Note: the PDK is modified. The flow below ran on ASAP7 with modified .lib files, in which the cells' delays, pin capacitances and power were randomly rescaled. The results are therefore not those of the original ASAP7. The other PDK files (.lef, .gds, wire RC) are unchanged.

`src/rtl/wizard_sim_pkg.sv`:
```
// Shared types and constants for the simulation halt monitor.
package wizard_sim_pkg;

  typedef enum logic [1:0] {HM_RUN, HM_DRAIN, HM_DONE} halt_state_t;

  localparam logic [31:0] TOHOST_ADDR_DEFAULT = 32'h0000_1000;
  localparam logic [30:0] EXIT_TIMEOUT        = 31'h7FFF_FFFF;

endpackage

```
`src/rtl/sat_counter.sv`:
```
// Saturating up-counter: counts on inc, clears synchronously on clr,
// and sticks at all ones instead of wrapping.
module sat_counter #(
  parameter int WIDTH = 32
) (
  input  logic             clk,
  input  logic             rst_n,
  input  logic             inc,
  input  logic             clr,
  output logic [WIDTH-1:0] q
);

  logic [WIDTH-1:0] q_q, q_d;

  // Next count: clear has priority, increment only below all ones.
  always_comb begin
    q_d = q_q;
    if (clr) begin
      q_d = '0;
    end else if (inc && (q_q != '1)) begin
      q_d = q_q + 1'b1;
    end
  end

  // Count register.
  always_ff @(posedge clk or negedge rst_n) begin
    if (!rst_n) begin
      q_q <= '0;
    end else begin
      q_q <= q_d;
    end
  end

  assign q = q_q;

endmodule

```
`src/rtl/sim_halt_monitor.sv`:
```
// Simulation halt monitor: watches data-memory writes for a halt write to
// TOHOST, captures the exit code, drains a few cycles, then raises a sticky
// done/pass. Counts RUN cycles and accepted writes.
// Optional watchdog: define SIM_HALT_TIMEOUT_EN to end the run with
// timeout=1 when no halt arrives within TIMEOUT_CYCLES.
module sim_halt_monitor
  import wizard_sim_pkg::*;
#(
  parameter logic [31:0] TOHOST_ADDR    = TOHOST_ADDR_DEFAULT,
  parameter int unsigned DRAIN_CYCLES   = 4,
  parameter logic [31:0] TIMEOUT_CYCLES = 32'd100000
) (
  input  logic        clk,
  input  logic        reset_n,
  input  logic        mem_we,
  input  logic [31:0] mem_addr,
  input  logic [31:0] mem_data,
  output logic        done,
  output logic        pass,
  output logic        timeout,
  output logic [30:0] exit_code,
  output logic [31:0] cycle_count,
  output logic [31:0] write_count
);

  localparam logic [3:0] DRAIN_LOAD = 4'(DRAIN_CYCLES - 1);

  halt_state_t state_q, state_d;
  logic [3:0]  drain_q, drain_d;
  logic [30:0] exit_q, exit_d;
  logic        done_q, done_d;
  logic        pass_q, pass_d;
  logic        tmo_q, tmo_d;
  logic        in_run;
  logic        halt;
  logic        wd_hit;

  assign in_run = (state_q == HM_RUN);
  assign halt   = mem_we && (mem_addr == TOHOST_ADDR) && mem_data[0];

`ifdef SIM_HALT_TIMEOUT_EN
  assign wd_hit  = (cycle_count == (TIMEOUT_CYCLES - 32'd1));
  assign timeout = tmo_q;
`else
  logic unused_timeout_cfg;
  assign unused_timeout_cfg = ^TIMEOUT_CYCLES;
  assign wd_hit  = 1'b0;
  assign timeout = 1'b0;
`endif

  // Counters run only while in RUN, which freezes them during DRAIN and DONE.
  sat_counter #(.WIDTH(32)) u_cycle_cnt (
    .clk   (clk),
    .rst_n (reset_n),
    .inc   (in_run),
    .clr   (1'b0),
    .q     (cycle_count)
  );

  sat_counter #(.WIDTH(32)) u_write_cnt (
    .clk   (clk),
    .rst_n (reset_n),
    .inc   (in_run && mem_we),
    .clr   (1'b0),
    .q     (write_count)
  );

  // Next-state logic; halt takes priority over the watchdog in RUN.
  always_comb begin
    state_d = state_q;
    drain_d = drain_q;
    exit_d  = exit_q;
    done_d  = done_q;
    pass_d  = pass_q;
    tmo_d   = tmo_q;
    unique case (state_q)
      HM_RUN: begin
        if (halt) begin
          exit_d  = mem_data[31:1];
          drain_d = DRAIN_LOAD;
          state_d = HM_DRAIN;
        end else if (wd_hit) begin
          done_d  = 1'b1;
          tmo_d   = 1'b1;
          pass_d  = 1'b0;
          exit_d  = EXIT_TIMEOUT;
          state_d = HM_DONE;
        end
      end
      HM_DRAIN: begin
        if (drain_q == 4'd0) begin
          done_d  = 1'b1;
          pass_d  = (exit_q == 31'd0);
          state_d = HM_DONE;
        end else begin
          drain_d = drain_q - 4'd1;
        end
      end
      HM_DONE: begin
      end
      default: state_d = HM_RUN;
    endcase
  end

  // State and capture registers.
  always_ff @(posedge clk or negedge reset_n) begin
    if (!reset_n) begin
      state_q <= HM_RUN;
      drain_q <= 4'd0;
      exit_q  <= 31'd0;
      done_q  <= 1'b0;
      pass_q  <= 1'b0;
      tmo_q   <= 1'b0;
    end else begin
      state_q <= state_d;
      drain_q <= drain_d;
      exit_q  <= exit_d;
      done_q  <= done_d;
      pass_q  <= pass_d;
      tmo_q   <= tmo_d;
    end
  end

  assign done      = done_q;
  assign pass      = pass_q;
  assign exit_code = exit_q;

endmodule

```
`config.mk`:
```
export PLATFORM = asap7
export DESIGN_NAME = sim_halt_monitor
export DESIGN_NICKNAME = d
export VERILOG_FILES = /design/src/rtl/wizard_sim_pkg.sv /design/src/rtl/sat_counter.sv /design/src/rtl/sim_halt_monitor.sv
export SDC_FILE = /design/constraint.sdc
export NUM_CORES = 1
export LEC_CHECK = 0
export BUFFER_PORTS_ARGS = -buffer_cell BUFx2_ASAP7_75t_R
export CAP_MARGIN = 20
export CORE_MARGIN = 1.2
export CORE_UTILIZATION = 34
export CORNER = TC
export CTS_CLUSTER_DIAMETER = 50
export DETAILED_ROUTE_END_ITERATION = 10
export GPL_TIMING_DRIVEN = 0
export PLACE_DENSITY_LB_ADDON = 0.12
export RECOVER_POWER = 100
export SYNTH_ARGS = -nofsm -noshare
export SYNTH_HDL_FRONTEND = slang
export SYNTH_HIERARCHICAL = 1
export SYNTH_MINIMUM_KEEP_SIZE = 0
export SYNTH_SLANG_ARGS = --single-unit
export TC_NLDM_LIB_FILES = /design/modified/asap7sc7p5t_AO_RVT_TT_nldm_211120.lib /design/modified/asap7sc7p5t_INVBUF_RVT_TT_nldm_220122.lib /design/modified/asap7sc7p5t_OA_RVT_TT_nldm_211120.lib /design/modified/asap7sc7p5t_SIMPLE_RVT_TT_nldm_211120.lib /design/modified/asap7sc7p5t_SEQ_RVT_TT_nldm_220123.lib
```
`constraint.sdc`:
```
# times in ps, capacitances in fF
create_clock -name clk -period 540 [get_ports clk]
set_input_delay 54 -clock clk [delete_from_list [all_inputs] [get_ports clk]]
set_output_delay 54 -clock clk [all_outputs]
set_load 5 [all_outputs]
```
`asap7_excerpts/config.mk`:
```
# From asap7/config.mk (excerpt)
# The design's config.mk overrides what is set with ?=.
export DONT_USE_CELLS          = *x1p*_ASAP7* *xp*_ASAP7*
export DONT_USE_CELLS          += SDF* ICG*
export MIN_ROUTING_LAYER       ?= M2
export MIN_CLK_ROUTING_LAYER   ?= M4
export MAX_ROUTING_LAYER       ?= M7
```
`asap7_excerpts/tech.lef`:
```
# From asap7/lef/asap7_tech_1x_201209.lef (excerpt)
LAYER M1
  TYPE ROUTING ;
  DIRECTION VERTICAL ;
  PITCH 0.036 ;
  WIDTH 0.018 ;
END M1
LAYER M2
  TYPE ROUTING ;
  DIRECTION HORIZONTAL ;
  WIDTH 0.018 ;
  PITCH 0.045 0.036 ;
END M2
LAYER M3
  TYPE ROUTING ;
  DIRECTION VERTICAL ;
  PITCH 0.036 ;
  WIDTH 0.018 ;
END M3
LAYER M4
  TYPE ROUTING ;
  DIRECTION HORIZONTAL ;
  PITCH 0.048 ;
  WIDTH 0.024 ;
END M4
LAYER M5
  TYPE ROUTING ;
  DIRECTION VERTICAL ;
  PITCH 0.048 ;
  WIDTH 0.024 ;
END M5
LAYER M6
  TYPE ROUTING ;
  DIRECTION HORIZONTAL ;
  PITCH 0.064 ;
  WIDTH 0.032 ;
END M6
LAYER M7
  TYPE ROUTING ;
  DIRECTION VERTICAL ;
  PITCH 0.064 ;
  WIDTH 0.032 ;
  TYPE ROUTING ;
  DIRECTION VERTICAL ;
END M7
# From asap7/lef/asap7sc7p5t_28_R_1x_220121a.lef (excerpt)
SITE asap7sc7p5t
  CLASS CORE ;
  SIZE 0.054 BY 0.270 ;
END asap7sc7p5t
```
`asap7_excerpts/setRC.tcl`:
```
# From asap7/setRC.tcl (excerpt)
# kohm/um and fF/um, for estimates until the routed wires are extracted.
set_layer_rc -layer M2 -resistance 4.62311E-02 -capacitance 1.84542E-01
set_layer_rc -layer M3 -resistance 3.63251E-02 -capacitance 1.53955E-01
set_layer_rc -layer M4 -resistance 2.03083E-02 -capacitance 1.89434E-01
set_layer_rc -layer M5 -resistance 1.93005E-02 -capacitance 1.71593E-01
set_layer_rc -layer M6 -resistance 1.18619E-02 -capacitance 1.76146E-01
set_layer_rc -layer M7 -resistance 1.25311E-02 -capacitance 1.47030E-01
set_wire_rc -signal -resistance 3.23151E-02 -capacitance 1.73323E-01
set_wire_rc -clock -resistance 5.13971E-02 -capacitance 1.44549E-01
```
`asap7_excerpts/modified/cells.lib`:
```
/* Modified .lib (not the original ASAP7 values) */
/* Excerpt of the modified library that the flow read. Cells: for some kinds of gate, the type with
   the most total area after synthesis (run 1). Some cells of the worst setup path after layout (run
   1) are included. Delay tables are given for some arcs of that path, cut to the rows and columns
   near its slews and loads. Of an arc's conditions, only those that set its delay on the path are
   kept. Further tables are examples, with their first few index points only. All files have the
   units and conditions of the first. Other cells, attributes and tables are omitted. */
/* /design/modified/asap7sc7p5t_AO_RVT_TT_nldm_211120.lib (modified) */
library (asap7sc7p5t_AO_RVT_TT_nldm_211120) {
  delay_model : table_lookup;
  capacitive_load_unit (1,ff);
  leakage_power_unit : "1pW";
  time_unit : "1ps";
  voltage_unit : "1V";
  nom_voltage : 0.7;
  lu_table_template (delay_template_7x7_x1) {
    variable_1 : input_net_transition;
    variable_2 : total_output_net_capacitance;
  }
  power_lut_template (power_template_7x7_x1) {
    variable_1 : input_transition_time;
    variable_2 : total_output_net_capacitance;
  }
  cell (AO21x1_ASAP7_75t_R) {
    area : 0.08748;
    leakage_power () {
      value : 198.986;
    }
    pin (Y) {
      direction : output;
      function : "(A1 * A2) + (B)";
      max_capacitance : 46.08;
      internal_power () {
        related_pin : "B";
        when : "(!A1 * !A2)";
        rise_power (power_template_7x7_x1) {
          index_1 ("5, 10");
          index_2 ("0.72, 1.44, 2.88");
          values ( \
            "0.0960184, 0.0998697, 0.103023", \
            "0.0920664, 0.0957001, 0.0989691" \
          );
        }
      }
    }
    pin (A1) {
      direction : input;
      capacitance : 0.745074;
      rise_capacitance : 0.745074;
      fall_capacitance : 0.733622;
    }
    pin (A2) {
      direction : input;
      capacitance : 0.763827;
      rise_capacitance : 0.763827;
      fall_capacitance : 0.763277;
    }
    pin (B) {
      direction : input;
      capacitance : 0.764788;
      rise_capacitance : 0.756443;
      fall_capacitance : 0.764788;
    }
  }
  cell (AOI221x1_ASAP7_75t_R) {
    area : 0.20412;
    pin (Y) {
      direction : output;
      function : "(!A1 * !B1 * !C) + (!A1 * !B2 * !C) + (!A2 * !B1 * !C) + (!A2 * !B2 * !C)";
      max_capacitance : 46.08;
      timing () {
        related_pin : "A1";
        timing_sense : negative_unate;
        timing_type : combinational;
        when : "(A2 * B1 * !B2 * !C)";
        cell_rise (delay_template_7x7_x1) {
          index_1 ("20, 40, 80, 160");
          index_2 ("0.72, 1.44");
          values ( \
            "12.7063, 15.802", \
            "14.9208, 18.4111", \
            "17.8903, 21.9736", \
            "21.345, 26.6411" \
          );
        }
      }
    }
    pin (A1) {
      direction : input;
      capacitance : 1.18225;
      rise_capacitance : 1.15986;
      fall_capacitance : 1.18225;
    }
    pin (A2) {
      direction : input;
      capacitance : 1.11952;
      rise_capacitance : 1.10789;
      fall_capacitance : 1.11952;
    }
    pin (B1) {
      direction : input;
      capacitance : 1.18183;
      rise_capacitance : 1.16515;
      fall_capacitance : 1.18183;
    }
    pin (B2) {
      direction : input;
      capacitance : 1.12708;
      rise_capacitance : 1.11877;
      fall_capacitance : 1.12708;
    }
    pin (C) {
      direction : input;
      capacitance : 1.1648;
      rise_capacitance : 1.1648;
      fall_capacitance : 1.16381;
    }
  }
}
/* /design/modified/asap7sc7p5t_INVBUF_RVT_TT_nldm_220122.lib (modified) */
library (asap7sc7p5t_INVBUF_RVT_TT_nldm_211120) {
  lu_table_template (delay_template_7x7_x1) {
    variable_1 : input_net_transition;
    variable_2 : total_output_net_capacitance;
  }
  power_lut_template (power_template_7x7_x1) {
    variable_1 : input_transition_time;
    variable_2 : total_output_net_capacitance;
  }
  cell (BUFx2_ASAP7_75t_R) {
    area : 0.0729;
    leakage_power () {
      value : 148.704;
    }
    pin (Y) {
      direction : output;
      function : "A";
      max_capacitance : 92.16;
      timing () {
        related_pin : "A";
        timing_sense : positive_unate;
        timing_type : combinational;
        cell_fall (delay_template_7x7_x1) {
          index_1 ("5, 10, 20, 40, 80");
          index_2 ("5.76, 11.52, 23.04");
          values ( \
            "24.1025, 32.8128, 49.7643", \
            "25.6393, 34.3501, 51.3327", \
            "28.814, 37.6166, 54.5908", \
            "34.8351, 43.5811, 60.4797", \
            "43.2907, 52.1311, 69.1762" \
          );
        }
      }
    }
    pin (A) {
      direction : input;
      capacitance : 0.566336;
      rise_capacitance : 0.566336;
      fall_capacitance : 0.566284;
    }
  }
  cell (INVx1_ASAP7_75t_R) {
    area : 0.04374;
    leakage_power () {
      value : 60.3674;
    }
    pin (Y) {
      direction : output;
      function : "!A";
      max_capacitance : 46.08;
      timing () {
        related_pin : "A";
        timing_sense : negative_unate;
        timing_type : combinational;
        cell_rise (delay_template_7x7_x1) {
          index_1 ("5, 10, 20");
          index_2 ("0.72, 1.44");
          values ( \
            "5.66386, 8.06982", \
            "7.13348, 9.52504", \
            "9.50642, 12.5203" \
          );
        }
      }
      internal_power () {
        related_pin : "A";
        rise_power (power_template_7x7_x1) {
          index_1 ("5, 10, 20");
          index_2 ("0.72, 1.44");
          values ( \
            "0.114281, 0.117272", \
            "0.109263, 0.112084", \
            "0.107503, 0.109286" \
          );
        }
      }
    }
    pin (A) {
      direction : input;
      capacitance : 0.582732;
      rise_capacitance : 0.582732;
      fall_capacitance : 0.582468;
    }
  }
}
/* /design/modified/asap7sc7p5t_OA_RVT_TT_nldm_211120.lib (modified) */
library (asap7sc7p5t_OA_RVT_TT_nldm_211120) {
  lu_table_template (delay_template_7x7_x1) {
    variable_1 : input_net_transition;
    variable_2 : total_output_net_capacitance;
  }
  cell (OA21x2_ASAP7_75t_R) {
    area : 0.10206;
    leakage_power () {
      value : 311.188;
    }
    pin (Y) {
      direction : output;
      function : "(A1 * B) + (A2 * B)";
      max_capacitance : 92.16;
    }
    pin (A1) {
      direction : input;
      capacitance : 0.660074;
      rise_capacitance : 0.651103;
      fall_capacitance : 0.660074;
    }
    pin (A2) {
      direction : input;
      capacitance : 0.69602;
      rise_capacitance : 0.69487;
      fall_capacitance : 0.69602;
    }
    pin (B) {
      direction : input;
      capacitance : 0.681458;
      rise_capacitance : 0.681458;
      fall_capacitance : 0.672482;
    }
  }
  cell (OA31x2_ASAP7_75t_R) {
    area : 0.2187;
    pin (Y) {
      direction : output;
      function : "(A1 * B1) + (A2 * B1) + (A3 * B1)";
      max_capacitance : 92.16;
      timing () {
        related_pin : "A1";
        timing_sense : positive_unate;
        timing_type : combinational;
        cell_fall (delay_template_7x7_x1) {
          index_1 ("20, 40, 80");
          index_2 ("5.76, 11.52");
          values ( \
            "27.6937, 35.306", \
            "30.3775, 38.0416", \
            "34.2026, 41.9827" \
          );
        }
      }
    }
    pin (A1) {
      direction : input;
      capacitance : 1.04929;
      rise_capacitance : 1.03002;
      fall_capacitance : 1.04929;
    }
    pin (A2) {
      direction : input;
      capacitance : 1.05472;
      rise_capacitance : 1.03738;
      fall_capacitance : 1.05472;
    }
    pin (A3) {
      direction : input;
      capacitance : 1.26573;
      rise_capacitance : 1.26573;
      fall_capacitance : 1.26398;
    }
    pin (B1) {
      direction : input;
      capacitance : 0.597142;
      rise_capacitance : 0.597142;
      fall_capacitance : 0.587918;
    }
  }
}
/* /design/modified/asap7sc7p5t_SIMPLE_RVT_TT_nldm_211120.lib (modified) */
library (asap7sc7p5t_SIMPLE_RVT_TT_nldm_211120) {
  lu_table_template (delay_template_7x7_x1) {
    variable_1 : input_net_transition;
    variable_2 : total_output_net_capacitance;
  }
  cell (AND3x1_ASAP7_75t_R) {
    area : 0.08748;
    leakage_power () {
      value : 197.49;
    }
    pin (Y) {
      direction : output;
      function : "(A * B * C)";
      max_capacitance : 46.08;
      timing () {
        related_pin : "A";
        timing_sense : positive_unate;
        timing_type : combinational;
        cell_rise (delay_template_7x7_x1) {
          index_1 ("5, 10, 20");
          index_2 ("0.72, 1.44, 2.88");
          values ( \
            "26.9409, 31.5933, 39.5497", \
            "28.5348, 33.2453, 41.1103", \
            "32.0601, 36.6352, 44.5777" \
          );
        }
      }
    }
    pin (A) {
      direction : input;
      capacitance : 0.595653;
      rise_capacitance : 0.594993;
      fall_capacitance : 0.595653;
    }
    pin (B) {
      direction : input;
      capacitance : 0.558545;
      rise_capacitance : 0.558545;
      fall_capacitance : 0.546512;
    }
    pin (C) {
      direction : input;
      capacitance : 0.557813;
      rise_capacitance : 0.557813;
      fall_capacitance : 0.54467;
    }
  }
  cell (NAND2x1_ASAP7_75t_R) {
    area : 0.08748;
    leakage_power () {
      value : 152.363;
    }
    pin (Y) {
      direction : output;
      function : "(!A) + (!B)";
      max_capacitance : 46.08;
      timing () {
        related_pin : "A";
        timing_sense : negative_unate;
        timing_type : combinational;
        cell_rise (delay_template_7x7_x1) {
          index_1 ("5, 10, 20");
          index_2 ("0.72, 1.44, 2.88");
          values ( \
            "12.9714, 16.6766, 23.9035", \
            "15.1156, 18.9425, 26.1453", \
            "19.6884, 23.4431, 30.7351" \
          );
        }
      }
    }
    pin (A) {
      direction : input;
      capacitance : 0.970379;
      rise_capacitance : 0.970379;
      fall_capacitance : 0.934892;
    }
    pin (B) {
      direction : input;
      capacitance : 0.970524;
      rise_capacitance : 0.969066;
      fall_capacitance : 0.970524;
    }
  }
  cell (NOR2x1_ASAP7_75t_R) {
    area : 0.08748;
    leakage_power () {
      value : 173.973;
    }
    pin (Y) {
      direction : output;
      function : "(!A * !B)";
      max_capacitance : 46.08;
      timing () {
        related_pin : "A";
        timing_sense : negative_unate;
        timing_type : combinational;
        cell_rise (delay_template_7x7_x1) {
          index_1 ("5, 10, 20");
          index_2 ("0.72, 1.44");
          values ( \
            "11.3003, 14.7164", \
            "13.1311, 16.5741", \
            "16.0377, 19.869" \
          );
        }
      }
    }
    pin (A) {
      direction : input;
      capacitance : 1.0314;
      rise_capacitance : 0.992655;
      fall_capacitance : 1.0314;
    }
    pin (B) {
      direction : input;
      capacitance : 1.0477;
      rise_capacitance : 1.0477;
      fall_capacitance : 1.04515;
    }
  }
  cell (OR3x1_ASAP7_75t_R) {
    area : 0.08748;
    pin (Y) {
      direction : output;
      function : "(A) + (B) + (C)";
      max_capacitance : 46.08;
      timing () {
        related_pin : "A";
        timing_sense : positive_unate;
        timing_type : combinational;
        cell_fall (delay_template_7x7_x1) {
          index_1 ("20, 40, 80");
          index_2 ("2.88, 5.76");
          values ( \
            "46.988, 59.359", \
            "53.7287, 66.0662", \
            "63.838, 76.6367" \
          );
        }
      }
    }
    pin (A) {
      direction : input;
      capacitance : 0.550103;
      rise_capacitance : 0.550103;
      fall_capacitance : 0.548153;
    }
    pin (B) {
      direction : input;
      capacitance : 0.514348;
      rise_capacitance : 0.503821;
      fall_capacitance : 0.514348;
    }
    pin (C) {
      direction : input;
      capacitance : 0.514614;
      rise_capacitance : 0.503105;
      fall_capacitance : 0.514614;
    }
  }
  cell (OR4x1_ASAP7_75t_R) {
    area : 0.10206;
    leakage_power () {
      value : 135.905;
    }
    pin (Y) {
      direction : output;
      function : "(A) + (B) + (C) + (D)";
      max_capacitance : 46.08;
    }
    pin (A) {
      direction : input;
      capacitance : 0.554443;
      rise_capacitance : 0.554443;
      fall_capacitance : 0.551023;
    }
    pin (B) {
      direction : input;
      capacitance : 0.513225;
      rise_capacitance : 0.503199;
      fall_capacitance : 0.513225;
    }
    pin (C) {
      direction : input;
      capacitance : 0.509433;
      rise_capacitance : 0.499437;
      fall_capacitance : 0.509433;
    }
    pin (D) {
      direction : input;
      capacitance : 0.527526;
      rise_capacitance : 0.515957;
      fall_capacitance : 0.527526;
    }
  }
  cell (OR5x1_ASAP7_75t_R) {
    area : 0.11664;
    pin (Y) {
      direction : output;
      function : "(A) + (B) + (C) + (D) + (E)";
      max_capacitance : 46.08;
      timing () {
        related_pin : "A";
        timing_sense : positive_unate;
        timing_type : combinational;
        cell_fall (delay_template_7x7_x1) {
          index_1 ("40, 80, 160");
          index_2 ("0.72, 1.44");
          values ( \
            "54.0774, 59.3252", \
            "64.8932, 70.4642", \
            "80.878, 86.4515" \
          );
        }
      }
    }
    pin (A) {
      direction : input;
      capacitance : 0.480495;
      rise_capacitance : 0.480495;
      fall_capacitance : 0.479226;
    }
    pin (B) {
      direction : input;
      capacitance : 0.43679;
      rise_capacitance : 0.426085;
      fall_capacitance : 0.43679;
    }
    pin (C) {
      direction : input;
      capacitance : 0.435246;
      rise_capacitance : 0.424233;
      fall_capacitance : 0.435246;
    }
    pin (D) {
      direction : input;
      capacitance : 0.435831;
      rise_capacitance : 0.425048;
      fall_capacitance : 0.435831;
    }
    pin (E) {
      direction : input;
      capacitance : 0.470528;
      rise_capacitance : 0.458963;
      fall_capacitance : 0.470528;
    }
  }
  cell (TIEHIx1_ASAP7_75t_R) {
    area : 0.04374;
    leakage_power () {
      value : 1.15742;
    }
    pin (H) {
      direction : output;
      function : "1";
    }
  }
  cell (XNOR2x2_ASAP7_75t_R) {
    area : 0.16038;
    leakage_power () {
      value : 548.766;
    }
    pin (Y) {
      direction : output;
      function : "(A * B) + (!A * !B)";
      max_capacitance : 92.16;
      timing () {
        related_pin : "A";
        timing_sense : positive_unate;
        timing_type : combinational;
        when : "B";
        cell_rise (delay_template_7x7_x1) {
          index_1 ("5, 10, 20");
          index_2 ("1.44, 2.88, 5.76");
          values ( \
            "15.8643, 18.5416, 23.1395", \
            "16.7008, 19.3777, 23.9765", \
            "18.3294, 20.9975, 25.5792" \
          );
        }
      }
    }
    pin (A) {
      direction : input;
      capacitance : 0.972655;
      rise_capacitance : 0.968393;
      fall_capacitance : 0.972655;
    }
    pin (B) {
      direction : input;
      capacitance : 0.940348;
      rise_capacitance : 0.940348;
      fall_capacitance : 0.83577;
    }
  }
}
/* /design/modified/asap7sc7p5t_SEQ_RVT_TT_nldm_220123.lib (modified) */
library (asap7sc7p5t_SEQ_RVT_TT_nldm_220123) {
  lu_table_template (delay_template_7x7) {
    variable_1 : input_net_transition;
    variable_2 : total_output_net_capacitance;
  }
  power_lut_template (passive_power_template_7x1) {
    variable_1 : input_transition_time;
  }
  cell (DFFASRHQNx1_ASAP7_75t_R) {
    area : 0.37908;
    leakage_power () {
      value : 470.345;
    }
    pin (QN) {
      direction : output;
      function : "IQN";
      max_capacitance : 46.08;
      timing () {
        related_pin : "CLK";
        timing_sense : non_unate;
        timing_type : rising_edge;
        cell_fall (delay_template_7x7) {
          index_1 ("20, 40");
          index_2 ("2.88, 5.76, 11.52");
          values ( \
            "57.845, 68.5902, 85.8872", \
            "62.3791, 73.1275, 90.4368" \
          );
        }
      }
    }
    pin (CLK) {
      direction : input;
      capacitance : 0.583253;
      rise_capacitance : 0.583253;
      fall_capacitance : 0.580981;
      internal_power () {
        when : "(!D * !RESETN * !SETN * !QN)";
        rise_power (passive_power_template_7x1) {
          index_1 ("5, 10, 20");
          values ( \
            "0.261674, 0.258826, 0.254043" \
          );
        }
      }
    }
    pin (D) {
      direction : input;
      capacitance : 0.707716;
      rise_capacitance : 0.707716;
      fall_capacitance : 0.704031;
    }
    pin (RESETN) {
      direction : input;
      capacitance : 0.932135;
      rise_capacitance : 0.932135;
      fall_capacitance : 0.929028;
    }
    pin (SETN) {
      direction : input;
      capacitance : 1.36011;
      rise_capacitance : 1.35732;
      fall_capacitance : 1.36011;
    }
    ff (IQN,IQNN) {
      clear : "!SETN";
      clocked_on : "CLK";
      next_state : "!D";
      preset : "!RESETN";
    }
  }
}
```
The following results are with the modified .lib, not the original.
Cells and area after synthesis (run 1), for the excerpt's cell types --
Instances and area:
- DFFASRHQNx1 | number 103, area 39.045 µm²
- AO21x1 | number 75, area 6.561 µm²
- INVx1 | number 122, area 5.336 µm²
- AND3x1 | number 43, area 3.762 µm²
- AOI221x1 | number 18, area 3.674 µm²
- OR4x1 | number 35, area 3.572 µm²
- OR3x1 | number 37, area 3.237 µm²
- NOR2x1 | number 26, area 2.274 µm²
- OR5x1 | number 18, area 2.100 µm²
- OA21x2 | number 18, area 1.837 µm²
- BUFx2 | number 20, area 1.458 µm²
- XNOR2x2 | number 4, area 0.642 µm²
- NAND2x1 | number 6, area 0.525 µm²
- OA31x2 | number 2, area 0.437 µm²
- TIEHIx1 | number 3, area 0.131 µm²
- types not in the excerpt (19) | number 112, area 13.005 µm²
- all cells | number 642, area 87.597 µm²

Cell delays on the worst setup path of the routed design (run 1) --
With extracted wires. A load is pins plus wire; the timer also models wire resistance, so a delay can differ from the table's value at that load.
Launch: path kind register to register, clock arrival at the launching flip-flop 61.0 ps
Arc by arc:
- DFFASRHQNx1 | timing arc CLK to QN, edges rise to fall, input wire delay 0.0 ps, slew at the input 31.2 ps, fanout 6, output load 5.19 fF, cell delay 68.7 ps, output arrival 129.7 ps
- OR5x1 | timing arc A to Y, edges fall to fall, input wire delay 0.7 ps, slew at the input 44.4 ps, fanout 1, output load 0.65 fF, cell delay 54.7 ps, output arrival 185.1 ps
- BUFx2 | timing arc A to Y, edges fall to fall, input wire delay 0.0 ps, slew at the input 18.5 ps, fanout 9, output load 7.51 fF, cell delay 30.0 ps, output arrival 215.2 ps
- OR3x1 | timing arc A to Y, edges fall to fall, input wire delay 1.6 ps, slew at the input 29.3 ps, fanout 6, output load 5.21 fF, cell delay 59.5 ps, output arrival 276.3 ps
- OA31x2 | timing arc A1 to Y, edges fall to fall, input wire delay 0.5 ps, slew at the input 52.9 ps, fanout 6, output load 6.43 fF, cell delay 32.0 ps, output arrival 308.8 ps
- BUFx2 | timing arc A to Y, edges fall to fall, input wire delay 0.9 ps, slew at the input 23.8 ps, fanout 10, output load 10.67 fF, cell delay 36.7 ps, output arrival 346.5 ps
- BUFx2 | timing arc A to Y, edges fall to fall, input wire delay 0.4 ps, slew at the input 38.9 ps, fanout 10, output load 14.07 fF, cell delay 46.2 ps, output arrival 393.1 ps
- AOI221x1 | timing arc A1 to Y, edges fall to rise, input wire delay 1.8 ps, slew at the input 49.8 ps, fanout 1, output load 0.95 fF, cell delay 16.8 ps, output arrival 411.6 ps
At the end point: arrival 411.8 ps, required time 586.1 ps, slack 174.4 ps

The following results are with the modified .lib, not the original.
==> results.txt, run 1 <==
----------------------------------------------------
[Status]
  Status ... finished, final reports clean

[Yosys]
  Count of state elements after synthesis ... 103
  Register area share after synthesis ... 44.6%
  Average size of a mapped cell ... 0.136 um^2
  Number of distinct library cell variants in the gate-level netlist after synthesis ... 34
  Arithmetic-cell share of the synthesized area counting full adders, half adders and majority gates ... 0%
  Total number of yosys warnings ... 34
  Proportion of netlist area held by the largest area contributor ... 44.6%
  Most frequently used flop master after synthesis ... DFFASRHQNx1_ASAP7_75t_R
  Xor and xnor area share after synthesis ... 0.732%
  Most area-hungry cell type in the Yosys netlist ... DFFASRHQNx1_ASAP7_75t_R
  Area fraction in and, or, nand and nor cells after synthesis ... 24.6%
  Post-synthesis compound-gate area fraction ... 21.0%
  Combinational family with the most area after synthesis ... simple AND/OR/NAND/NOR gates
  Share of async-settable or async-resettable flops after synthesis ... 100%
  Top post-synthesis cells by area ... DFFASRHQNx1_ASAP7_75t_R 45%, AO21x1_ASAP7_75t_R 7.5%, INVx1_ASAP7_75t_R 6.1%, AND3x1_ASAP7_75t_R 4.3%, AOI221x1_ASAP7_75t_R 4.2%
  Post-synthesis instance total ... 642
  Cell area after technology mapping ... 87.6 um^2

[Detailed routing]
  Routed wl M3 ... 1040 um
  Total vias in the final route ... 7,184
  Number of vias per cell ... 6.89
  Final routed wire length divided by cell count ... 2.19 um
  WL M2 ... 959 um
  Wire length after detailed routing ... 2290 um
  Antenna-violating nets left ... 0
  M4 routed wirelength ... 221 um
  Starting DRC count in detailed routing ... 116
  First-pass iteration count of the detailed router ... 3
  Top layer reached by signal wires ... M5
  DRC Markers ... 0

[Power and ir drop]
  Relative contribution of combinational cells to total power ... 11.3%
  Worst vdd rail ir drop ... 0.934 mV
  Pwr Density ... 2550 nW/um^2
  Clock power frac ... 45.3%
  Cell leakage power ... 125 nW
  Internal power of the cells ... 0.164 mW
  Sw Pwr ... 0.115 mW
  Total power after layout ... 0.279 mW
  Sequential cell fraction of total power ... 43.4%
  Switching portion of total power ... 41.2%

[Placement]
  Routability cong. ... 0.570
  Post-DP Area ... 108 um^2
  Number of port buffers ... 163
  Detailed placement HPWL ... 1760 um
  Worst setup slack after placement ... 199 ps

[STA]
  Clock tree skew after final layout ... 7.49 ps
  Worst-margin pin slew ... 175 ps
  Unrepaired setup endpoints after global routing ... false
  Count of endpoints failing hold in the final timing report ... 0
  Sum of negative setup slack ... 0 ps
  Highest clock rate ... 2740 MHz
  Max Transition Viols Final ... 0
  Worst slew margin ... 45.3%
  Slack of the critical path ... 174 ps
  Clock period minus final worst setup slack ... 366 ps
  Final period util ... 67.7%
  Number of failing setup endpoints in the final timing report ... 0

[CTS]
  Post-CTS Setup Repair Bufs ... 0
  Sink Count ... 103
  Latest clock arrival within the worst-skew pair ... 64 ps
  Number of gates resized after cts ... 0
  Clock transition at path regs ... 33 ps
  Total CTS buffers ... 9
  H-tree level count ... 3
  CTS tree ... done
  Maximum clock insertion buffer count ... 2
  Root Driver ... BUFx4_ASAP7_75t_R

[Floorplanning]
  Total die area ... 340 um^2
  Chip Height ... 18.5 um
  Cell row count ... 58
  Chip width ... 18.5 um
  Number of top-level pins ... 165
  Core region area ... 250 um^2
  Starting density of the core ... 35.0%

[Final layout]
  Relative area change from synthesis to final layout ... 24.6%
  Final design area excluding fillers ... 109 um^2
  Final-layout fill cell count ... 1,442
  Net total in the final layout ... 989
  Share of post-route cells with drive strength above 1 ... 30.5%
  Antenna diodes ... 0

[Setup path]
  Data required, critical path ... 586 ps
  Crit Path Category ... register to register
  Endpoint type of the worst setup path ... register
  WP data arrival ... 412 ps
  Peak fanout along the critical path ... 10
  Nature of the critical path startpoint ... register

[GRT]
  Overall Global Routing Usage ... 8.06%
  Maximum number of pins on one net before global-route repair ... 37
  Vias in the first global route ... 6,706
  Total global routing overflow ... 0
  First-pass GRT wire length ... 3540 um

[Hold path]
  Kind of path behind the tightest hold check ... input pin to async pin

[Run]
  Count of maximum capacitance violations ... 0

----------------------------------------------------
## registers in the layout, summed over array words and instances, names as in the netlist
register,count
done,1
drain_q,4
u_write_cnt/q,32
pass,1
state_q,2
u_cycle_cnt/q,32
exit_code,31
## layout make-up
type                    instances  area (um^2)  area share, %
plain buffers                  32         2.38           2.18
clock inverters                 7        0.787          0.721
well taps                     116         3.38           3.10
flip-flops and latches        103         39.0           35.8
multi-input cells             381         40.5           37.1
tie cells                     106         4.64           4.25
inverters                     122         5.34           4.89
repair buffers                167         12.2           11.2
clock buffers                   9        0.919          0.842
## synthesized netlist by cell type, types with 2 or more instances
cell type	n
NOR3x1_ASAP7_75t_R	6
AND3x1_ASAP7_75t_R	43
OA31x2_ASAP7_75t_R	2
AND5x1_ASAP7_75t_R	5
BUFx2_ASAP7_75t_R	20
OA221x2_ASAP7_75t_R	2
AOI211x1_ASAP7_75t_R	7
AO22x1_ASAP7_75t_R	2
OR4x1_ASAP7_75t_R	35
AOI21x1_ASAP7_75t_R	8
AOI221x1_ASAP7_75t_R	18
TIEHIx1_ASAP7_75t_R	3
OR5x1_ASAP7_75t_R	18
DFFASRHQNx1_ASAP7_75t_R	103
AO31x2_ASAP7_75t_R	2
AND2x2_ASAP7_75t_R	8
AND4x1_ASAP7_75t_R	15
OAI21x1_ASAP7_75t_R	6
INVx1_ASAP7_75t_R	122
OR2x2_ASAP7_75t_R	21
XNOR2x2_ASAP7_75t_R	4
NAND2x1_ASAP7_75t_R	6
BUFx3_ASAP7_75t_R	12
OR3x1_ASAP7_75t_R	37
OA21x2_ASAP7_75t_R	18
AO21x1_ASAP7_75t_R	75
NOR2x1_ASAP7_75t_R	26
AO32x1_ASAP7_75t_R	2
OA211x2_ASAP7_75t_R	11
## what timing repair did
item / CTS / global route
hold buffers: 1 / 0
hold endpoints to repair: 10 / 0
endpoints found under the setup margin: 0 / 0
## power by group through the flow
| stage | clock (mW) | combinational, mW | sequential (mW) |
|---|---|---|---|
| 2_1_floorplan | 0 | 0.0159 | 0.125 |
| 3_3_place_gp | 0 | 0.0294 | 0.125 |
| 3_5_place_dp | 0 | 0.0320 | 0.125 |
| 4_1_cts | 0.130 | 0.0322 | 0.121 |
| 5_1_grt | 0.136 | 0.0336 | 0.121 |
| 6_report | 0.126 | 0.0315 | 0.121 |
## critical path, cell delays in order (launching register included)
cell	delay, ps
DFFASRHQNx1_ASAP7_75t_R	69
OR5x1_ASAP7_75t_R	55
BUFx2_ASAP7_75t_R	30
OR3x1_ASAP7_75t_R	59
OA31x2_ASAP7_75t_R	32
BUFx2_ASAP7_75t_R	37
BUFx2_ASAP7_75t_R	46
AOI221x1_ASAP7_75t_R	17
## cell families after synthesis
family                    Yosys count
xor gates and xnor gates            4
other                               4
AOI/OAI and AO/OA                 155
buffers and inverters             154
DFF                               103
and+or+nand+nor                   222
## metrics by stage
stage	hold WS, ps	std cells	util (%)
2_1_floorplan	37.1	744	-
3_3_place_gp	43.8	1023	42.9
3_5_place_dp	44.2	1026	43.3
4_1_cts	2.42	1043	44.0
5_1_grt	3.91	1043	43.6
6_report	7.08	1043	43.6
## placed cells by master, fill, tap and decap left out, types with 3 or more instances in the layout
| master | synthesis | routed |
|---|---|---|
| NOR3x1_ASAP7_75t_R | 6 | 6 |
| AND5x1_ASAP7_75t_R | 5 | 5 |
| BUFx2_ASAP7_75t_R | 20 | 196 |
| TIEHIx1_ASAP7_75t_R | 3 | 103 |
| AOI21x1_ASAP7_75t_R | 8 | 8 |
| AND3x1_ASAP7_75t_R | 43 | 43 |
| BUFx4_ASAP7_75t_R | 0 | 9 |
| AO21x1_ASAP7_75t_R | 75 | 75 |
| OR5x1_ASAP7_75t_R | 18 | 18 |
| OA211x2_ASAP7_75t_R | 11 | 11 |
| TIELOx1_ASAP7_75t_R | 1 | 3 |
| DFFASRHQNx1_ASAP7_75t_R | 103 | 103 |
| OR2x2_ASAP7_75t_R | 21 | 21 |
| NAND2x1_ASAP7_75t_R | 6 | 7 |
| OAI21x1_ASAP7_75t_R | 6 | 6 |
| AOI221x1_ASAP7_75t_R | 18 | 18 |
| XNOR2x2_ASAP7_75t_R | 4 | 4 |
| AND4x1_ASAP7_75t_R | 15 | 15 |
| OR4x1_ASAP7_75t_R | 35 | 35 |
| OR3x1_ASAP7_75t_R | 37 | 37 |
| NOR2x1_ASAP7_75t_R | 26 | 26 |
| OA21x2_ASAP7_75t_R | 18 | 18 |
| INVx1_ASAP7_75t_R | 122 | 123 |
| AND2x2_ASAP7_75t_R | 8 | 8 |
| AOI211x1_ASAP7_75t_R | 7 | 7 |
| BUFx3_ASAP7_75t_R | 12 | 3 |
## per-layer routing
layer	vias up	GRT usage, %
M7	-	0
M6	0	0
M5	0	2.12
M4	80	3.55
M3	365	14.9
M2	4033	19.1
M1	2706	-
## path summary, 6_finish.rpt
kind                                   from                end  slack, ps  cells past startpoint
hold reg to reg                  drain_q[3]         drain_q[3]         43                      1
max in group asynchronous           reset_n         drain_q[2]        329                      4
setup / recovery           u_cycle_cnt/q[0]  u_cycle_cnt/q[25]        174                      7
min in group clk               mem_data[17]      exit_code[16]         18                      3
setup reg to reg           u_cycle_cnt/q[0]  u_cycle_cnt/q[25]        174                      7
hold / removal                      reset_n  u_cycle_cnt/q[18]          7                      2
Power figures use the tool's default switching activity.
==> inputs of run 2 (changes only) <==
==> constraint.sdc (replaced) <==
# times in ps, capacitances in fF
create_clock -name clk -period 320 [get_ports clk]
set_input_delay 32 -clock clk [delete_from_list [all_inputs] [get_ports clk]]
set_output_delay 32 -clock clk [all_outputs]
set_load 5 [all_outputs]
The following results are with the modified .lib, not the original.
==> run 2 against run 1 <==
Effect of this change: sequential cell count unchanged; via count is 3.9% higher; clock power up 70%; design area increased by 6.3%; non-clock buffer count up 77; register-to-register slack worse by 170 ps; sequential share of layout area decreased by 2.1 points; cell count increased by 7.4%; first-iteration DRC count shrank 7.8%; clock skew fell by 0.052 ps.
==> results.txt, run 2 (synthesized netlist as in run 1, its figures left out) <==
----------------------------------------------------
[GRT]
  First-pass GRT wire length ... 3640 um (was 3540 um)
  Maximum number of pins on one net before global-route repair ... 37 (unchanged)
  Total global routing overflow ... 0 (unchanged)
  Overall Global Routing Usage ... 8.23% (was 8.06%)
  Vias in the first global route ... 6,958 (was 6,706)

[Run]
  Count of maximum capacitance violations ... 0 (unchanged)

[Detailed routing]
  Final routed wire length divided by cell count ... 2.09 um (was 2.19 um)
  Total vias in the final route ... 7,467 (was 7,184)
  Wire length after detailed routing ... 2340 um (was 2290 um)
  Starting DRC count in detailed routing ... 107 (was 116)
  First-pass iteration count of the detailed router ... 3 (unchanged)
  Number of vias per cell ... 6.67 (was 6.89)
  Antenna-violating nets left ... 0 (unchanged)
  DRC Markers ... 0 (unchanged)

[Floorplanning]
  Core region area ... 250 um^2 (unchanged)
  Total die area ... 340 um^2 (unchanged)
  Chip Height ... 18.5 um (unchanged)
  Chip width ... 18.5 um (unchanged)
  Starting density of the core ... 35.0% (unchanged)
  Cell row count ... 58 (unchanged)
  Number of top-level pins ... 165 (unchanged)

[STA]
  Sum of negative setup slack ... 0 ps (unchanged)
  Count of endpoints failing hold in the final timing report ... 0 (unchanged)
  Worst-margin pin slew ... 176 ps (was 175 ps)
  Max Transition Viols Final ... 0 (unchanged)
  Worst slew margin ... 44.9% (was 45.3%)
  Unrepaired setup endpoints after global routing ... true (was false)
  Highest clock rate ... 3140 MHz (was 2740 MHz)
  Clock period minus final worst setup slack ... 318 ps (was 366 ps)
  Number of failing setup endpoints in the final timing report ... 0 (unchanged)
  Final period util ... 99.5% (was 67.7%)
  Slack of the critical path ... 1.72 ps (was 174 ps)
  Clock tree skew after final layout ... 7.44 ps (was 7.49 ps)

[Power and ir drop]
  Sw Pwr ... 0.197 mW (was 0.115 mW)
  Clock power frac ... 44.8% (was 45.3%)
  Sequential cell fraction of total power ... 42.7% (was 43.4%)
  Pwr Density ... 4120 nW/um^2 (was 2550 nW/um^2)
  Switching portion of total power ... 41.2% (about the same)
  Internal power of the cells ... 0.281 mW (was 0.164 mW)
  Worst vdd rail ir drop ... 1.58 mV (was 0.934 mV)
  Cell leakage power ... 139 nW (was 125 nW)
  Relative contribution of combinational cells to total power ... 12.5% (was 11.3%)

[Setup path]
  Nature of the critical path startpoint ... register (unchanged)
  WP data arrival ... 367 ps (was 412 ps)
  Data required, critical path ... 369 ps (was 586 ps)
  Peak fanout along the critical path ... 5 (was 10)
  Endpoint type of the worst setup path ... register (unchanged)
  Worst reg-to-reg path cell count ... 6 (was 7)
  Crit Path Category ... register to register (unchanged)

[Final layout]
  Final-layout fill cell count ... 1,435 (was 1,442)
  Final standard cell utilization of the core ... 46.4% (was 43.6%)
  Net total in the final layout ... 1,066 (was 989)
  Most frequent standard cell in the layout excluding fill and tap cells ... BUFx2_ASAP7_75t_R (unchanged)
  Antenna diodes ... 0 (unchanged)
  Sequential cell area in the final layout ... 39.0 um^2 (unchanged)
  Most frequent cells in the layout ... 235 x BUFx2_ASAP7_75t_R, 123 x INVx1_ASAP7_75t_R, 103 x DFFASRHQNx1_ASAP7_75t_R, 103 x TIEHIx1_ASAP7_75t_R, 75 x AO21x1_ASAP7_75t_R (was 196 x BUFx2_ASAP7_75t_R, 123 x INVx1_ASAP7_75t_R, 103 x DFFASRHQNx1_ASAP7_75t_R, 103 x TIEHIx1_ASAP7_75t_R, 75 x AO21x1_ASAP7_75t_R)
  Non-Filler Instances ... 1,120 (was 1,043)
  Share of post-route cells with drive strength above 1 ... 37.0% (was 30.5%)
  Area occupied by multi-input gates ... 41.0 um^2 (was 40.5 um^2)
  Relative area change from synthesis to final layout ... 32.5% (was 24.6%)
  Final design area excluding fillers ... 116 um^2 (was 109 um^2)

[Hold path]
  Cell depth of the worst min-delay path ... 4
  Kind of path behind the tightest hold check ... input pin to register (was input pin to async pin)

[CTS]
  Root Driver ... BUFx4_ASAP7_75t_R (unchanged)
  H-tree level count ... 3 (unchanged)
  Sink Count ... 103 (unchanged)
  Maximum clock insertion buffer count ... 2 (unchanged)
  Latest clock arrival within the worst-skew pair ... 64 ps (about the same)
  CTS tree ... done (unchanged)
  Total CTS buffers ... 9 (unchanged)
  Clock transition at path regs ... 31 ps (was 33 ps)

[Status]
  Status ... finished, final reports clean (unchanged)

[Placement]
  Number of cells in the design after placement ... 1,026 (unchanged)
  Detailed placement HPWL ... 1760 um (unchanged)
  Routability cong. ... 0.570 (unchanged)
  Post-DP Area ... 108 um^2 (unchanged)
  Worst setup slack after placement ... -21.4 ps (was 199 ps)
  Number of port buffers ... 163 (unchanged)

----------------------------------------------------
==> run 2: changes by cell type in the layout (fill, tap and decap cells not counted), moves of 3 or more <==
cell	change
BUFx6f_ASAP7_75t_R	+3
AND3x1_ASAP7_75t_R	-3
OR3x1_ASAP7_75t_R	-3
BUFx2_ASAP7_75t_R	+39
AND3x2_ASAP7_75t_R	+3
OR3x2_ASAP7_75t_R	+3
BUFx3_ASAP7_75t_R	+33
==> run 2: layer usage <==
| metal | up-vias | global-route usage (%) | wire length (um) |
|---|---|---|---|
| M4 | 79 | 3.25 | 214 |
| M6 | 0 | 0 | 0 |
| M3 | 384 | 15.4 | 1070 |
| M5 | 0 | 2.14 | 69 |
| M2 | 4146 | 19.8 | 984 |
| M7 | - | 0 | 0 |
| M1 | 2858 | - | - |
==> run 2: path summary, 6_finish.rpt <==
path | end | slack [ps] | startpoint
max | u_write_cnt/q[27] | 2 | u_write_cnt/q[5]
min reg2reg | drain_q[3] | 43 | drain_q[3]
min | exit_code[1] | 11 | mem_data[2]
max reg2reg | u_write_cnt/q[27] | 2 | u_write_cnt/q[5]
max in group asynchronous | drain_q[2] | 144 | reset_n
min in group asynchronous | u_cycle_cnt/q[18] | 18 | reset_n
==> run 2: final cells by class <==
type	instances	share of cell area, %
Buffer	32	2.31
Clock buffer	9	0.791
Clock inverter	7	0.678
Inverter	122	4.60
Multi-Input combinational cell	381	35.3
Sequential cell	103	33.6
Tap cell	116	2.91
Tie cell	106	3.99
Timing Repair Buffer	244	15.7
==> run 2: critical path, stage by stage (launching register included) <==
cell and delay, ps:
DFFASRHQNx1_ASAP7_75t_R 60, OR5x1_ASAP7_75t_R 69, BUFx3_ASAP7_75t_R 27, OR3x1_ASAP7_75t_R 51
OR5x1_ASAP7_75t_R 67, AO21x1_ASAP7_75t_R 21, AOI221x1_ASAP7_75t_R 11
==> run 2: power by group through the flow <==
stage          Sequential [mW]  Combinational [mW]  Clock (mW)
2_1_floorplan            0.211              0.0268           0
3_3_place_gp             0.212              0.0496           0
3_5_place_dp             0.212              0.0540           0
4_1_cts                  0.204              0.0606       0.219
5_1_grt                  0.204              0.0635       0.230
6_report                 0.204              0.0596       0.214
==> run 2: through the flow <==
stage | power (mW) | hold WS, ps
2_1_floorplan | 0.238 | 15.1
3_3_place_gp | 0.261 | 43.8
3_5_place_dp | 0.266 | 39.4
4_1_cts | 0.484 | 0.582
5_1_grt | 0.497 | 5.56
6_report | 0.478 | 11.3
==> run 2: what timing repair did <==
item | in CTS | in global routing
setup buffers | 15 | 29
pin swaps | 10 | 11
gates resized for setup | 11 | 6
hold endpoints to repair | 43 | 1
hold buffers | 33 | 1
endpoints found under the setup margin | 69 | 28
==> inputs of run 3 (changes only) <==
--- a/config.mk
+++ b/config.mk
@@ -7,17 +7,16 @@
 export LEC_CHECK = 0
 export BUFFER_PORTS_ARGS = -buffer_cell BUFx2_ASAP7_75t_R
 export CAP_MARGIN = 20
+export CORE_ASPECT_RATIO = 1.25
 export CORE_MARGIN = 1.2
 export CORE_UTILIZATION = 34
 export CORNER = TC
 export CTS_CLUSTER_DIAMETER = 50
 export DETAILED_ROUTE_END_ITERATION = 10
-export GPL_TIMING_DRIVEN = 0
+export GPL_TIMING_DRIVEN = 1
 export PLACE_DENSITY_LB_ADDON = 0.12
 export RECOVER_POWER = 100
 export SYNTH_ARGS = -nofsm -noshare
 export SYNTH_HDL_FRONTEND = slang
-export SYNTH_HIERARCHICAL = 1
-export SYNTH_MINIMUM_KEEP_SIZE = 0
 export SYNTH_SLANG_ARGS = --single-unit
 export TC_NLDM_LIB_FILES = /design/modified/asap7sc7p5t_AO_RVT_TT_nldm_211120.lib /design/modified/asap7sc7p5t_INVBUF_RVT_TT_nldm_220122.lib /design/modified/asap7sc7p5t_OA_RVT_TT_nldm_211120.lib /design/modified/asap7sc7p5t_SIMPLE_RVT_TT_nldm_211120.lib /design/modified/asap7sc7p5t_SEQ_RVT_TT_nldm_220123.lib
The following results are with the modified .lib, not the original.
==> run 3 against run 2 <==
Effect of this change: the flow now finishes with violations (setup timing); design area down 4.0%; clock-buffer cell count did not move; via count decreased by 18%; routed wire length is 22% lower; register-to-register slack worse by 58 ps; die area fell by 11%; largest power group is now sequential cells.
==> results.txt, run 3 <==
----------------------------------------------------
[GRT]
  Total global routing overflow ... 0 (unchanged)
  First-pass GRT wire length ... 2970 um (was 3640 um)
  Maximum number of pins on one net before global-route repair ... 40 (was 37)
  Overall Global Routing Usage ... 7.52% (was 8.23%)
  Vias in the first global route ... 6,317 (was 6,958)

[Setup path]
  Worst reg-to-reg path cell count ... 6 (unchanged)
  WP data arrival ... 423 ps (was 367 ps)
  Source of the critical timing path ... u_write_cnt.q[7] (was u_write_cnt/q[5])
  Nature of the critical path startpoint ... register (unchanged)
  Peak fanout along the critical path ... 3 (was 5)
  Endpoint type of the worst setup path ... register (unchanged)
  Setup slack, reg-to-reg ... -56 ps (was 2 ps)
  End of the worst register-to-register path ... u_write_cnt.q[31] (was u_write_cnt/q[27])
  Crit Path Category ... register to register (unchanged)
  Data required, critical path ... 366 ps (was 369 ps)
  Crit Reg-Reg Startpoint ... u_write_cnt.q[7] (was u_write_cnt/q[5])
  Worst setup path endpoint ... u_write_cnt.q[31] (was u_write_cnt/q[27])

[Yosys]
  Most area-hungry cell type in the Yosys netlist ... DFFASRHQNx1_ASAP7_75t_R (unchanged)
  Cell area after technology mapping ... 76.1 um^2 (was 87.6 um^2)
  Proportion of netlist area held by the largest area contributor ... 51.3% (was 44.6%)
  Top cell types by occurrence after synthesis ... 107 x INVx1_ASAP7_75t_R, 103 x DFFASRHQNx1_ASAP7_75t_R, 43 x OA21x2_ASAP7_75t_R (was 122 x INVx1_ASAP7_75t_R, 103 x DFFASRHQNx1_ASAP7_75t_R, 75 x AO21x1_ASAP7_75t_R)
  Post-synthesis instance total ... 518 (was 642)
  Average size of a mapped cell ... 0.147 um^2 (was 0.136 um^2)
  Most frequent cell after synthesis ... INVx1_ASAP7_75t_R (unchanged)
  Total number of yosys warnings ... 1 (was 34)
  Register area share after synthesis ... 51.3% (was 44.6%)
  Count of state elements after synthesis ... 103 (unchanged)
  Number of distinct library cell variants in the gate-level netlist after synthesis ... 27 (was 34)
  Most frequently used flop master after synthesis ... DFFASRHQNx1_ASAP7_75t_R (unchanged)
  Top post-synthesis cells by area ... DFFASRHQNx1_ASAP7_75t_R 51%, XNOR2x2_ASAP7_75t_R 6.5%, INVx1_ASAP7_75t_R 6.1%, OA21x2_ASAP7_75t_R 5.8%, NAND2x1_ASAP7_75t_R 4.8% (was DFFASRHQNx1_ASAP7_75t_R 45%, AO21x1_ASAP7_75t_R 7.5%, INVx1_ASAP7_75t_R 6.1%, AND3x1_ASAP7_75t_R 4.3%, AOI221x1_ASAP7_75t_R 4.2%)
  Share of async-settable or async-resettable flops after synthesis ... 100% (unchanged)

[Detailed routing]
  Starting DRC count in detailed routing ... 108 (was 107)
  Final routed wire length divided by cell count ... 1.72 um (was 2.09 um)
  First-pass iteration count of the detailed router ... 3 (unchanged)
  Routed wl M3 ... 934 um (was 1070 um)
  M4 routed wirelength ... 174 um (was 214 um)
  Antenna-violating nets left ... 0 (unchanged)
  Wire length after detailed routing ... 1830 um (was 2340 um)
  WL M2 ... 657 um (was 984 um)
  DRC Markers ... 0 (unchanged)
  Total vias in the final route ... 6,125 (was 7,467)
  Number of vias per cell ... 5.75 (was 6.67)

[Run]
  Count of maximum capacitance violations ... 0 (unchanged)

[Placement]
  Number of cells in the design after placement ... 971 (was 1,026)
  Detailed placement HPWL ... 1430 um (was 1760 um)
  Number of port buffers ... 163 (unchanged)
  Routability cong. ... 0.550 (was 0.570)
  Worst setup slack after placement ... -71.4 ps (was -21.4 ps)

[Final layout]
  Most frequent cells in the layout ... 270 x BUFx2_ASAP7_75t_R, 106 x INVx1_ASAP7_75t_R, 103 x DFFASRHQNx1_ASAP7_75t_R, 103 x TIEHIx1_ASAP7_75t_R, 43 x OA21x2_ASAP7_75t_R (was 235 x BUFx2_ASAP7_75t_R, 123 x INVx1_ASAP7_75t_R, 103 x DFFASRHQNx1_ASAP7_75t_R, 103 x TIEHIx1_ASAP7_75t_R, 75 x AO21x1_ASAP7_75t_R)
  Most frequent standard cell in the layout excluding fill and tap cells ... BUFx2_ASAP7_75t_R (unchanged)
  Relative area change from synthesis to final layout ... 46.4% (was 32.5%)
  Share of post-route cells with drive strength above 1 ... 47.7% (was 37.0%)
  Non-Filler Instances ... 1,066 (was 1,120)
  Antenna diodes ... 0 (unchanged)
  Net total in the final layout ... 1,006 (was 1,066)

[CTS]
  Maximum clock insertion buffer count ... 2 (unchanged)
  CTS tree ... done (unchanged)
  Root Driver ... BUFx4_ASAP7_75t_R (unchanged)
  Sink Count ... 103 (unchanged)
  Latest clock arrival within the worst-skew pair ... 63 ps (was 64 ps)
  Clock transition at path regs ... 35 ps (was 31 ps)
  H-tree level count ... 3 (unchanged)
  Total CTS buffers ... 9 (unchanged)

[STA]
  Number of failing setup endpoints in the final timing report ... 59 (was 0)
  Clock period minus final worst setup slack ... 376 ps (was 318 ps)
  Max Transition Viols Final ... 0 (unchanged)
  Clock tree skew after final layout ... 5.23 ps (was 7.44 ps)
  Worst slew margin ... 42.6% (was 44.9%)
  Minimum hold slack ... 11.1 ps (was 11.3 ps)
  Sum of negative setup slack ... -519 ps (was 0 ps)
  Unrepaired setup endpoints after global routing ... true (unchanged)
  Slack of the critical path ... -56.3 ps (was 1.72 ps)
  Count of endpoints failing hold in the final timing report ... 0 (unchanged)
  Worst-margin pin slew ... 184 ps (was 176 ps)
  Highest clock rate ... 2660 MHz (was 3140 MHz)
  Final period util ... 118% (was 99.5%)

[Floorplanning]
  Cell row count ... 61 (was 58)
  Core region area ... 220 um^2 (was 250 um^2)
  Number of top-level pins ... 165 (unchanged)
  Starting density of the core ... 34.7% (was 35.0%)
  Chip Height ... 19.1 um (was 18.5 um)
  Chip width ... 15.8 um (was 18.5 um)
  Total die area ... 302 um^2 (was 340 um^2)

[Status]
  Failing checks ... setup timing
  Status ... complete, but fails checks (was finished, final reports clean)

[Power and ir drop]
  Cell leakage power ... 148 nW (was 139 nW)
  Worst vdd rail ir drop ... 2.91 mV (was 1.58 mV)
  Pwr Density ... 6360 nW/um^2 (was 4120 nW/um^2)
  Total power after layout ... 0.709 mW (was 0.478 mW)

[Hold path]
  Kind of path behind the tightest hold check ... input pin to register (unchanged)

----------------------------------------------------
[run 3: cell count changes after synthesis, sizes merged, moves of 8 or more]
cell / change
AND3: -41
BUF: -20
NAND2: +35
OA21: +25
NOR2: -13
AO21: -69
OA211: -8
AOI221: -18
XNOR2: +27
OR2: -8
INV: -15
[run 3: layer usage]
layer,share of wire (%),GRT usage (%),vias up
M6,0,0,0
M4,9.5,3.05,76
M1,-,-,2432
M3,51,16.3,289
M2,36,15.0,3328
M5,3.5,2.32,0
M7,0,0,-
[run 3: cells by family (layout without fill, tap and decap cells)]
kind of cell	after synthesis	in the layout	synth area share, %
AO/OA/AOI/OAI	80	80	11.5
XOR/XNOR	31	31	6.53
buffers and inverters	119	443	7.30
flip-flops	103	103	51.3
AND/OR/NAND/NOR	183	183	23.3
other	2	104	0.115
[run 3: metrics by stage]
step	util [%]	instance area [um^2]
2_1_floorplan	-	81.7
3_3_place_gp	47.0	103
3_5_place_dp	47.0	103
4_1_cts	50.8	112
5_1_grt	50.7	111
6_report	50.7	111
[run 3: area by class of cell]
class / count / area (um^2)
clock buffer: 9 / 0.919
clock inverter: 7 / 1.57
fill: 1228 / 108
inverter: 107 / 4.69
multi-input combinational: 294 / 32.4
sequential: 103 / 39.0
tap: 122 / 3.56
tie: 104 / 4.55
timing repair buffer: 320 / 24.7
[run 3: worst min-delay path by stage]
stage | from | to | slack, ps | cells after the start
floorplan | reset_n | done | 15 | 0
global placement | pass | pass | 47 | 1
detailed placement | pass | pass | 47 | 1
CTS | reset_n | u_cycle_cnt.q[14] | 4 | 3
global route | mem_data[10] | exit_code[9] | 6 | 4
finish | mem_data[3] | exit_code[2] | 11 | 4
[run 3: worst max-delay path, cell delays in order (launching register included)]
cell and delay (ps):
DFFASRHQNx1_ASAP7_75t_R 53, OR5x1_ASAP7_75t_R 62, OR5x1_ASAP7_75t_R 62, OR5x1_ASAP7_75t_R 57, OR4x1_ASAP7_75t_R 57, OR4x1_ASAP7_75t_R 51, NAND2x1_ASAP7_75t_R 17
[run 3: power by group]
| group | total, mW | switching [mW] | internal [mW] | leakage (nW) |
|---|---|---|---|---|
| Sequential | 0.298 | 0.00766 | 0.290 | 29.3 |
| Combinational | 0.182 | 0.110 | 0.0720 | 116 |
| Clock | 0.229 | 0.166 | 0.0632 | 2.43 |
[run 3: what timing repair did]
item | in CTS | in global routing
hold buffers | 65 | 0
pin swaps | 27 | 19
setup buffers | 8 | 7
gates resized for setup | 10 | 3
endpoints found under the hold margin | 62 | 0
cloned | 1 | 0
endpoints found under the setup margin | 39 | 43
